===== src/rtl/load_store_unit.sv =====
// Load/store unit between execute and a word-wide registered RAM: issues byte-enabled word
// accesses, aligns store data, extends load data and splits word-crossing accesses in two.
module load_store_unit #(
   parameter bit ALLOW_MISALIGNED = 1'b1
) (
   input  logic        clk,
   input  logic        rst_n,
   input  logic        req_valid,
   output logic        req_ready,
   input  logic        req_load,
   input  logic [1:0]  req_size,
   input  logic        req_unsign,
   input  logic [31:0] req_addr,
   input  logic [31:0] req_wdata,
   output logic        rsp_valid,
   input  logic        rsp_ready,
   output logic [31:0] rsp_rdata,
   output logic        rsp_err,
   output logic        mem_en,
   output logic        mem_we,
   output logic [29:0] mem_addr,
   output logic [3:0]  mem_be,
   output logic [31:0] mem_wdata,
   input  logic [31:0] mem_rdata
);

   typedef enum logic [2:0] {IDLE, REQ0, DAT0, REQ1, DAT1, RESP} state_t;

   state_t state, state_nxt;

   // Request decode, only meaningful while IDLE.
   logic [7:0]  d_base, d_mask;
   logic [63:0] d_sdata;
   logic        d_split, d_err, accept;

   // Captured request and read words.
   logic        ld_q, uns_q, split_q;
   logic [1:0]  size_q, off_q;
   logic [29:0] w1_q;
   logic [3:0]  be1_q;
   logic [31:0] sdat1_q, r0_q, r1_q;

   // Load extraction.
   logic [31:0] lo, hi, ext;
   logic [63:0] shifted;

   // Next values of the registered outputs.
   logic        en_nxt, we_nxt, valid_nxt, err_nxt;
   logic [29:0] addr_nxt;
   logic [3:0]  be_nxt;
   logic [31:0] wdata_nxt, rdata_nxt;

   assign req_ready = (state == IDLE);
   assign accept    = req_valid && req_ready;

   always_comb begin
      case (req_size)
         2'b00:   d_base = 8'h01;
         2'b01:   d_base = 8'h03;
         default: d_base = 8'h0F;
      endcase
      d_mask  = d_base << req_addr[1:0];
      d_split = |d_mask[7:4];
      d_err   = (req_size == 2'b11) || (d_split && !ALLOW_MISALIGNED);
      d_sdata = {32'b0, req_wdata} << {req_addr[1:0], 3'b000};
   end

   // The word arriving this cycle is used directly so the response is ready on RESP entry.
   always_comb begin
      lo      = (state == DAT0) ? mem_rdata : r0_q;
      hi      = (state == DAT1) ? mem_rdata : r1_q;
      shifted = {hi, lo} >> {off_q, 3'b000};
      case (size_q)
         2'b00:   ext = {{24{!uns_q && shifted[7]}}, shifted[7:0]};
         2'b01:   ext = {{16{!uns_q && shifted[15]}}, shifted[15:0]};
         default: ext = shifted[31:0];
      endcase
   end

   // NOTE: every signal written here gets a default first, so no path can infer a latch.
   always_comb begin
      state_nxt = state;
      case (state)
         IDLE: if (accept) state_nxt = d_err ? RESP : REQ0;
         REQ0: state_nxt = ld_q ? DAT0 : (split_q ? REQ1 : RESP);
         DAT0: state_nxt = split_q ? REQ1 : RESP;
         REQ1: state_nxt = ld_q ? DAT1 : RESP;
         DAT1: state_nxt = RESP;
         RESP: if (rsp_ready) state_nxt = IDLE;
         default: state_nxt = IDLE;
      endcase

      en_nxt    = 1'b0;
      we_nxt    = 1'b0;
      be_nxt    = 4'b0;
      addr_nxt  = mem_addr;
      wdata_nxt = mem_wdata;
      if (state_nxt == REQ0) begin
         en_nxt    = 1'b1;
         we_nxt    = !req_load;
         be_nxt    = d_mask[3:0];
         addr_nxt  = req_addr[31:2];
         wdata_nxt = d_sdata[31:0];
      end else if (state_nxt == REQ1) begin
         en_nxt    = 1'b1;
         we_nxt    = !ld_q;
         be_nxt    = be1_q;
         addr_nxt  = w1_q;
         wdata_nxt = sdat1_q;
      end

      valid_nxt = (state_nxt == RESP);
      err_nxt   = valid_nxt && ((state == IDLE) ? d_err : rsp_err);
      rdata_nxt = 32'b0;
      if (valid_nxt) begin
         if (state == RESP)                                rdata_nxt = rsp_rdata;
         else if (ld_q && (state == DAT0 || state == DAT1)) rdata_nxt = ext;
      end
   end

   // NOTE: sequential state uses non-blocking assignments so all flops update together.
   always_ff @(posedge clk) begin
      if (!rst_n) begin
         state     <= IDLE;
         mem_en    <= 1'b0;
         mem_we    <= 1'b0;
         mem_be    <= 4'b0;
         mem_addr  <= 30'b0;
         mem_wdata <= 32'b0;
         rsp_valid <= 1'b0;
         rsp_err   <= 1'b0;
         rsp_rdata <= 32'b0;
      end else begin
         state     <= state_nxt;
         mem_en    <= en_nxt;
         mem_we    <= we_nxt;
         mem_be    <= be_nxt;
         mem_addr  <= addr_nxt;
         mem_wdata <= wdata_nxt;
         rsp_valid <= valid_nxt;
         rsp_err   <= err_nxt;
         rsp_rdata <= rdata_nxt;
      end
   end

   // NOTE: pure datapath registers carry no reset; the FSM never consumes them before a capture.
   always_ff @(posedge clk) begin
      if (accept) begin
         ld_q    <= req_load;
         uns_q   <= req_unsign;
         size_q  <= req_size;
         off_q   <= req_addr[1:0];
         split_q <= d_split;
         w1_q    <= req_addr[31:2] + 30'd1;
         be1_q   <= d_mask[7:4];
         sdat1_q <= d_sdata[63:32];
      end
      if (state == DAT0) r0_q <= mem_rdata;
      if (state == DAT1) r1_q <= mem_rdata;
   end

endmodule


===== config.mk =====
export PLATFORM = asap7
export DESIGN_NAME = load_store_unit
export DESIGN_NICKNAME = d
export VERILOG_FILES = /design/src/rtl/load_store_unit.sv
export SDC_FILE = /design/constraint.sdc
export NUM_CORES = 1
export LEC_CHECK = 0
export BUFFER_PORTS_ARGS = -buffer_cell BUFx2_ASAP7_75t_R
export CORE_ASPECT_RATIO = 0.9
export CORE_UTILIZATION = 44
export CORNER = WC
export CTS_BUF_LIST = BUFx4_ASAP7_75t_R
export DETAILED_ROUTE_END_ITERATION = 8
export PLACE_DENSITY = 0.7
export RECOVER_POWER = 50
export REMOVE_ABC_BUFFERS = 1
export SYNTH_ARGS = -nofsm -noshare
export SYNTH_HDL_FRONTEND = slang
export SYNTH_SLANG_ARGS = --single-unit

===== constraint.sdc =====
# times in ps, capacitances in fF
create_clock -name clk -period 1412 [get_ports clk]
set_input_delay 282.4 -clock clk [delete_from_list [all_inputs] [get_ports clk]]
set_output_delay 282.4 -clock clk [all_outputs]
set_load 10 [all_outputs]

==> run metrics, run 1 <==
status finished with violations; failing checks max-slew violations; Post-Layout Cell Count 1720; Critical Path, Cell by Cell BUFx2, INVx1, OR3x1, BUFx2, AOI211x1, OA33x2, AND4x2, AO221x1; hold buffers post-CTS 0; clock skew 15.0 ps; M2 usage 25.5%; final worst slack 567 ps; most common cell after layout, fill and taps aside DFFHQNx1; Max-Cap Viols 0; Starting Density 44.8%; Tightest Hold Check Type flop to flop; Syn-to-layout area delta 9.10%; GRT M3 Usage 19.3%; # clock sinks 224; startpoint class of the critical path flop; Die X 23.3 microns; Synth warnings 1; Skew-Pair Late Insertion Delay 144 ps; syn avg cell area 0.126 sq um; hold_ws 77.2 ps; Antenna Nets Post-Route 0; Slew Viols, Final 140; FP Rows 70; Resized cells post-CTS 0; clock slew at the register clock pins of the worst setup and hold paths 29 ps; most frequent cells in the layout DFFHQNx1, BUFx2, INVx1; flop-to-flop setup slack 567 ps; LEAKAGE 2260 nW; crit path max-delay cell type BUFx2; critical path required time 1540 ps; Synth Register Bits 224; global-route wire length before repair 6650 microns; Placed Area 189 sq um; Post-synth ARST share 0%; Multi-input gate area 95.6 sq um; share of cells above drive strength 1 44.0%; period utilization 59.8%; Syn Inst Count 1425; Final #Nets 1660; Storage cell area 65.3 sq um; input/output buffers 206; pwr/cell area 5010 mW/mm^2; cts bufs inserted 41; die extent in y 21.2 microns; vias in the first global route 12500; Tot GR Track Use 10.4%; top_reg_cell synth DFFHQNx1; Setup Viol. Count Final 0; CP most frequent cell BUFx2; DPL Wire Length 2900 microns; final WL 4390 microns; setup TNS 0 ps; largest net degree at the start of global routing 88; Tmin final 845 ps; fillers 2090; Max-slew headroom -58.6%; Max Clk Rate 1.18 GHz; placed cell count 1653; Place WS 597 ps; Finished Cell Area 196 sq um; gr ovfl total 0; post-synthesis cell area 180 sq um; Worst EP arrival 973 ps; RSZ-0062 raised after global routing false; drt pass-1 iters 4; Core Box Area 401 sq um; CP endpoint kind flop; Worst VDD drop 0.00210 V; post-synth cell types 39; drt wl/cell 2.55 microns; register area share after synthesis 36.4%; CP top delay family buffers and inverters; M4 Usage GRT 3.44%; Max Root-Sink Buffers 3; root buf cell BUFx4; Final Hold Fails 0; Vias 13900; Crit Path Category flop to flop; I/O pin count 207; CTS tree built; H-tree depth 2; routability cong. 0.551; GRT busiest layer M2; number of remaining DRC errors 0; post-CTS setup buffers 0; critical path buffer and inverter count 3; Die ar. 493 sq um; CP max stage delay 154 ps; average vias per placed instance 8.05; crit-path max FO 37; initial DRC count 326; Antenna diodes 0; Least-Margin Pin Slew 508 ps
[synth_stat cells (6+ instances only)]
master / n / share of area (%)
OAI21x1: 10 / 0.65
NOR2x1: 12 / 0.58
OR2x2: 21 / 1.0
BUFx6f: 6 / 0.49
AO221x1: 32 / 2.6
AND3x1: 47 / 2.3
DFFHQNx1: 224 / 36
AO32x1: 16 / 1.0
AND4x1: 17 / 0.97
NAND2x1: 107 / 5.2
AND2x2: 68 / 3.3
OA211x2: 116 / 7.5
XOR2x2: 17 / 1.5
AO31x2: 8 / 1.0
BUFx2: 105 / 4.3
AOI21x1: 25 / 1.6
OR4x1: 11 / 0.63
INVx1: 176 / 4.3
OR3x1: 49 / 2.4
AO21x1: 100 / 4.9
AOI211x1: 41 / 4.0
AO22x1: 10 / 0.73
OA21x2: 153 / 8.7
BUFx3: 25 / 1.2
[final timing paths]
check                 from            end  depth (start not counted)
hold / removal     w1_q[2]        w1_q[2]                          1
setup / recovery  state[0]  rsp_rdata[17]                          8
setup reg to reg  state[0]  rsp_rdata[17]                          8
hold reg to reg    w1_q[2]        w1_q[2]                          1
[routing by layer]
layer | vias up | routed length, microns
M1 | 5219 | -
M2 | 7485 | 1670
M3 | 980 | 1980
M4 | 166 | 565
M5 | 2 | 180
M6 | 0 | 0
M7 | - | 0
[through the flow]
step                      utilization, %  power, mW
final                               48.8      0.981
after global routing                48.8       1.02
after CTS                           48.9      0.977
after detailed placement            47.2      0.865
after global placement              47.2      0.861
after floorplan                        -      0.788
[registers in the layout, indices dropped and copies added (netlist names)]
signal	count
be1_q	3
ld_q	1
mem_addr	30
mem_be	4
mem_en	1
mem_wdata	32
mem_we	1
off_q	2
r0_q	32
r1_q	24
rsp_err	1
rsp_rdata	32
rsp_valid	1
sdat1_q	24
size_q	2
state	3
uns_q	1
w1_q	30
[report_power, final]
group          switching (mW)  internal [mW]  leakage, nW
registers              0.0363          0.262          659
logic                   0.317          0.249         1500
clock network          0.0551         0.0601          105
total                   0.408          0.571         2260
[final cells by class]
cell class | count | area share [%]
well taps | 140 | 2.08
clock buffers | 60 | 3.13
inverters | 178 | 3.99
flip-flops and latches | 224 | 33.4
repair buffers | 225 | 8.43
clock inverters | 7 | 0.231
multi-input cells | 886 | 48.8
[kinds of logic (layout without fill, tap and decap cells)]
| group | Yosys count | in the layout | synth area share, % |
|---|---|---|---|
| DFF | 224 | 224 | 36.4 |
| AOI/OAI and AO/OA | 520 | 520 | 33.7 |
| xor gates and xnor gates | 23 | 23 | 2.07 |
| buffers and inverters | 315 | 470 | 10.4 |
| and+or+nand+nor | 343 | 343 | 17.5 |
Power figures use the tool's default switching activity.
==> run 2: changes to the inputs <==
==> constraint.sdc (replaced) <==
# times in ps, capacitances in fF
create_clock -name clk -period 800 [get_ports clk]
set_input_delay 160 -clock clk [delete_from_list [all_inputs] [get_ports clk]]
set_output_delay 160 -clock clk [all_outputs]
set_load 10 [all_outputs]
==> run 2 against run 1 <==
The run still ends with max-slew violations unresolved. Sequential share of layout area down 0.29 points. Register-to-register slack got worse by 410 ps. Sequential power grew 75%. Sequential cell count did not move. Clock power increased by 90%. Total power is 78% higher. Critical path type is now flop to primary output.
==> run metrics, run 2 (synthesis gave the netlist of run 1 again) <==
post-CTS setup buffers 0 (unchanged); fillers 2054 (-1.7%); Placed Area 190 sq um (+0.48%); drt wl/cell 2.51 microns (-1.8%); Crit Path Category flop to primary output; Finished Cell Area 198 sq um (+0.89%); Antenna Nets Post-Route 0 (unchanged); number of remaining DRC errors 0 (unchanged); Vias 13700 (-0.77%); most common cell after layout, fill and taps aside BUFx2; Core Box Area 401 sq um (unchanged); Skew-Pair Late Insertion Delay 142 ps (-2 ps); Antenna diodes 0 (unchanged); Die ar. 493 sq um (unchanged); period utilization 82.8%; Storage cell area 65.4 sq um (about the same); root buf cell BUFx4; failing checks max-slew violations; clock slew at the register clock pins of the worst setup and hold paths 29 ps (about the same); status finished with violations; I/O pin count 207 (unchanged); CTS tree built; crit path max-delay cell type DFFHQNx1; Slew Viols, Final 45 (-68%); Multi-input gate area 95.6 sq um (unchanged); Syn-to-layout area delta 10.1%; FP Rows 70 (unchanged); Tightest Hold Check Type input port to flop; hold_ws 52.8 ps (-24.4 ps); Power, Total 1.74 mW (+78%); gr ovfl total 0 (unchanged); M3 Wirelength 1970 microns (-0.30%); crit-path max FO 16 (-57%); CP endpoint kind primary output; drt pass-1 iters 4 (unchanged); vias in the first global route 12500 (-0.43%); Worst VDD drop 0.00318 V (+51%); critical path buffer and inverter count 2 (-1); die extent in y 21.2 microns (unchanged); # clock sinks 224 (unchanged); clock skew 13.8 ps (-1.18 ps); average vias per placed instance 7.89 (-2.0%); Max Root-Sink Buffers 3 (unchanged); Final Hold Fails 0 (unchanged); Least-Margin Pin Slew 324 ps (-184 ps); critical path required time 640 ps (-900 ps); H-tree depth 2 (unchanged); RSZ-0062 raised after global routing false; Routed M4 length 563 microns (-0.35%); routability cong. 0.568 (+3.1%); Resized cells post-CTS 0 (unchanged); Die X 23.3 microns (unchanged); DPL Wire Length 2960 microns (+2.1%); Critical Path, Cell by Cell AND3x1, BUFx2, BUFx2; hold buffers post-CTS 0 (unchanged); DRT M2 WL 1660 microns (-0.66%); Worst EP arrival 502 ps (-471 ps); LEAKAGE 2290 nW (+1.3%); Starting Density 44.8% (unchanged); cts bufs inserted 43 (+4.9%); largest net degree at the start of global routing 88 (unchanged); pwr/cell area 8820 mW/mm^2 (+76%); Top Registers mem_wdata x32, r0_q x32, rsp_rdata x32; setup TNS 0 ps (unchanged); CP top delay family flip-flops; initial DRC count 428 (+31%); share of cells above drive strength 1 44.8% (+0.86 points); CP max stage delay 159 ps (+5 ps); most frequent cells in the layout BUFx2, DFFHQNx1, INVx1; Max-Cap Viols 0 (unchanged); Final #Nets 1673 (+0.78%); CP most frequent cell BUFx2; startpoint class of the critical path flop; Max Clk Rate 1.51 GHz; final WL 4360 microns (-0.64%); Max-slew headroom -1.15% (+57 points); Tmin final 662 ps; Tot GR Track Use 10.2% (-0.17 points); Setup Viol. Count Final 0 (unchanged); input/output buffers 206 (unchanged); global-route wire length before repair 6570 microns (-1.3%)
## run 2: worst register-to-register path, stage delays in order (launching register included)
cell and delay [ps]:
DFFHQNx1 151, AND3x1 52, BUFx2 50, NAND2x1 78, BUFx2 174, AO21x1 84
OA21x2 32
## run 2: power breakdown
group	internal, mW	switching [mW]	total, mW
logic	0.438	0.565	1.00
registers	0.462	0.0596	0.522
clock network	0.117	0.100	0.218
total	1.02	0.725	1.74
## run 2: layer usage
metal | GRT usage [%] | up-vias
M1 | - | 5252
M2 | 24.8 | 7357
M3 | 19.3 | 970
M4 | 3.36 | 164
M5 | 2.82 | 2
M6 | 0 | 0
M7 | 0 | -
## run 2: final timing paths
| path | slack, ps | depth (start not counted) | endpoint | start |
|---|---|---|---|---|
| min reg2reg | 77 | 1 | w1_q[6] | w1_q[6] |
| max | 138 | 3 | req_ready | state[2] |
| min | 53 | 2 | sdat1_q[17] | req_wdata[25] |
| max reg2reg | 155 | 6 | w1_q[8] | state[2] |
## run 2: area by class of cell
type / count / share of cell area (%)
Sequential cell: 224 / 33.1
Timing Repair Buffer: 236 / 8.81
Clock inverter: 11 / 0.332
Inverter: 178 / 3.96
Clock buffer: 66 / 3.41
Tap cell: 140 / 2.07
Multi-Input combinational cell: 886 / 48.4
## run 2: metrics by stage
stage	cells	setup slack (ps)	utilization [%]
after global routing	1741	112	49.3
after detailed placement	1664	177	47.5
after global placement	1664	187	47.5
after CTS	1741	133	49.3
final	1741	138	49.3
after floorplan	1288	-349	-
==> run 3: changes to the inputs <==
--- a/config.mk
+++ b/config.mk
@@ -11,7 +11,7 @@
 export CORNER = WC
 export CTS_BUF_LIST = BUFx4_ASAP7_75t_R
 export DETAILED_ROUTE_END_ITERATION = 8
-export PLACE_DENSITY = 0.7
+export PLACE_DENSITY = 0.72
 export RECOVER_POWER = 50
 export REMOVE_ABC_BUFFERS = 1
 export SYNTH_ARGS = -nofsm -noshare
==> constraint.sdc (replaced) <==
# times in ps, capacitances in fF
create_clock -name clk -period 585 [get_ports clk]
set_input_delay 117 -clock clk [delete_from_list [all_inputs] [get_ports clk]]
set_output_delay 117 -clock clk [all_outputs]
set_load 10 [all_outputs]
==> run 3 against run 2 <==
The run now ends clean. Combinational power increased by 40%. Final cell count increased by 1.3%. Largest power group unchanged. Total power increased by 38%. Routed wire length decreased by 0.30%. Hold slack got worse by 41 ps. Sequential cell count unchanged. First-iteration DRC count increased by 8.6%. Critical path depth increased by 1. Setup slack got worse by 110 ps. Design area increased by 1.3%. Sequential power increased by 36%. Via count increased by 0.48%.
==> run metrics, run 3 (synthesis gave the netlist of run 1 again) <==
status complete, no violations; internal cell power 1.41 mW (+39%); DRT M2 WL 1640 microns (-1.0%); LEAKAGE 2350 nW (+2.5%); combinational cell fraction of total power 57.9% (+0.3 points); drt wl/cell 2.47 microns (-1.6%); die extent in y 21.2 microns (unchanged); RSZ-0062 raised after global routing false; Skew-Pair Late Insertion Delay 142 ps (about the same); Final Hold Fails 0 (unchanged); clock network power share 12.6% (about the same); Switching Share 41.4% (-0.15 points); hold path depth 2 (unchanged); flop-to-flop setup slack 23 ps (-131 ps); setup TNS 0 ps (unchanged); startpoint class of the critical path flop; Setup Viol. Count Final 0 (unchanged); Antenna Nets Post-Route 0 (unchanged); crit path max-delay cell type DFFHQNx1; worst r2r src state[2]; Critical Path, Cell by Cell BUFx5, AND3x1, BUFx2, BUFx3; FP Rows 70 (unchanged); I/O pin count 207 (unchanged); H-tree depth 2 (unchanged); global-route wire length before repair 6630 microns (+0.97%); Final #Nets 1695 (+1.3%); Slew Viols, Final 0 (-100%); Max-Cap Viols 0 (unchanged); clock slew at the register clock pins of the worst setup and hold paths 28 ps (about the same); reg-to-reg endpoint rsp_rdata[29]; pwr/cell area 12100 mW/mm^2 (+37%); drt pass-1 iters 4 (unchanged); routability cong. 0.571 (+0.53%); # clock sinks 224 (unchanged); crit-path max FO 19 (+3); critical path required time 468 ps (-172 ps); Worst VDD drop 0.00414 V (+30%); Max-slew headroom 21.9% (+23 points); final worst slack 22.6 ps (-115 ps); CP endpoint kind primary output; Max Root-Sink Buffers 3 (unchanged); Tmin final 562 ps; Power, Total 2.41 mW (+38%); R2R cell count 7 (+1); CTS tree built; fillers 2020 (-1.7%); Least-Margin Pin Slew 250 ps (-73.8 ps); most frequent cells in the layout BUFx2, DFFHQNx1, INVx1; clock skew 11.2 ps (-2.64 ps); NetSw 0.999 mW (+38%); input/output buffers 206 (unchanged); Core Box Area 401 sq um (unchanged); worst hold endpoint sdat1_q[18]; most common cell after layout, fill and taps aside BUFx2; Die X 23.3 microns (unchanged); Vias 13800 (+0.48%); Antenna diodes 0 (unchanged); final WL 4350 microns (-0.30%); Tot GR Track Use 10.3% (+0.087 points); Die ar. 493 sq um (unchanged); initial DRC count 465 (+8.6%); Place WS 39.8 ps (-138 ps); period utilization 96.1%; Seq pwr share 29.5% (-0.4 points); largest net degree at the start of global routing 88 (unchanged); hold_sp req_wdata[26]; CP max stage delay 76 ps (-83 ps); Placed Area 192 sq um (+1.0%); root buf cell BUFx4; Tightest Hold Check Type input port to flop; number of remaining DRC errors 0 (unchanged); share of cells above drive strength 1 45.8% (+0.90 points); Max Clk Rate 1.78 GHz; M3 Wirelength 2000 microns (+1.6%); Syn-to-layout area delta 11.5%; Worst EP arrival 445 ps (-57 ps); Routed M4 length 549 microns (-2.5%); DPL Wire Length 3030 microns (+2.2%); Top Registers mem_wdata x32, r0_q x32, rsp_rdata x32; vias in the first global route 12500 (+0.63%); Crit Path Category flop to primary output; average vias per placed instance 7.83 (-0.83%); cts bufs inserted 43 (unchanged); Finished Cell Area 200 sq um (+1.3%); gr ovfl total 0 (unchanged); Starting Density 44.8% (unchanged)
[run 3: worst max path at each step]
stage / start / end / slack [ps] / cells past startpoint
after global placement: state[2] / rsp_rdata[28] / 49 / 7
after global routing: state[0] / req_ready / 3 / 4
after floorplan: state[1] / rsp_rdata[16] / -564 / 6
final: state[0] / req_ready / 23 / 4
after detailed placement: state[2] / rsp_rdata[29] / 40 / 7
after CTS: state[0] / req_ready / 5 / 4
[run 3: repair_timing]
| action | 4_1_cts | 5_1_grt |
|---|---|---|
| setup buffers | 0 | 0 |
| endpoints found under the setup margin | 0 | 1 |
| hold endpoints to repair | 0 | 3 |
| hold buffers | 0 | 3 |
| gates resized for setup | 0 | 1 |
[run 3: critical path, delay by kind of cell (launching register included)]
kind / cells / cell delay (ps)
flip-flops: 1 / 76
AND/OR/NAND/NOR: 1 / 50
buffers and inverters: 3 / 173
[run 3: power groups by stage]
stage	Combinational [mW]	Clock (mW)	Sequential, mW
after floorplan	1.10	0	0.738
after global placement	1.38	0	0.724
after detailed placement	1.39	0	0.724
after CTS	1.39	0.306	0.711
after global routing	1.46	0.321	0.719
final	1.40	0.304	0.712
[run 3: layout make-up]
cell class | instances | area (sq um) | share of cell area, %
repair buffers | 258 | 19.7 | 9.84
multi-input cells | 886 | 95.6 | 47.8
clock buffers | 68 | 6.94 | 3.47
flip-flops and latches | 224 | 65.4 | 32.7
inverters | 178 | 7.84 | 3.92
well taps | 140 | 4.08 | 2.04
clock inverters | 10 | 0.627 | 0.313
[run 3: metrics by stage]
step	util [%]	instances	hold slack (ps)
global route	49.9	1764	0.332
finish	49.9	1764	11.5
detailed placement	48.0	1683	76.6
global placement	48.0	1683	76.0
CTS	49.8	1761	2.88
floorplan	-	1288	74.1
[run 3: per-layer routing]
metal	track usage, %	vias up
M1	-	5298
M4	3.84	166
M5	2.66	2
M3	19.7	964
M7	0	-
M2	24.4	7381
M6	0	0
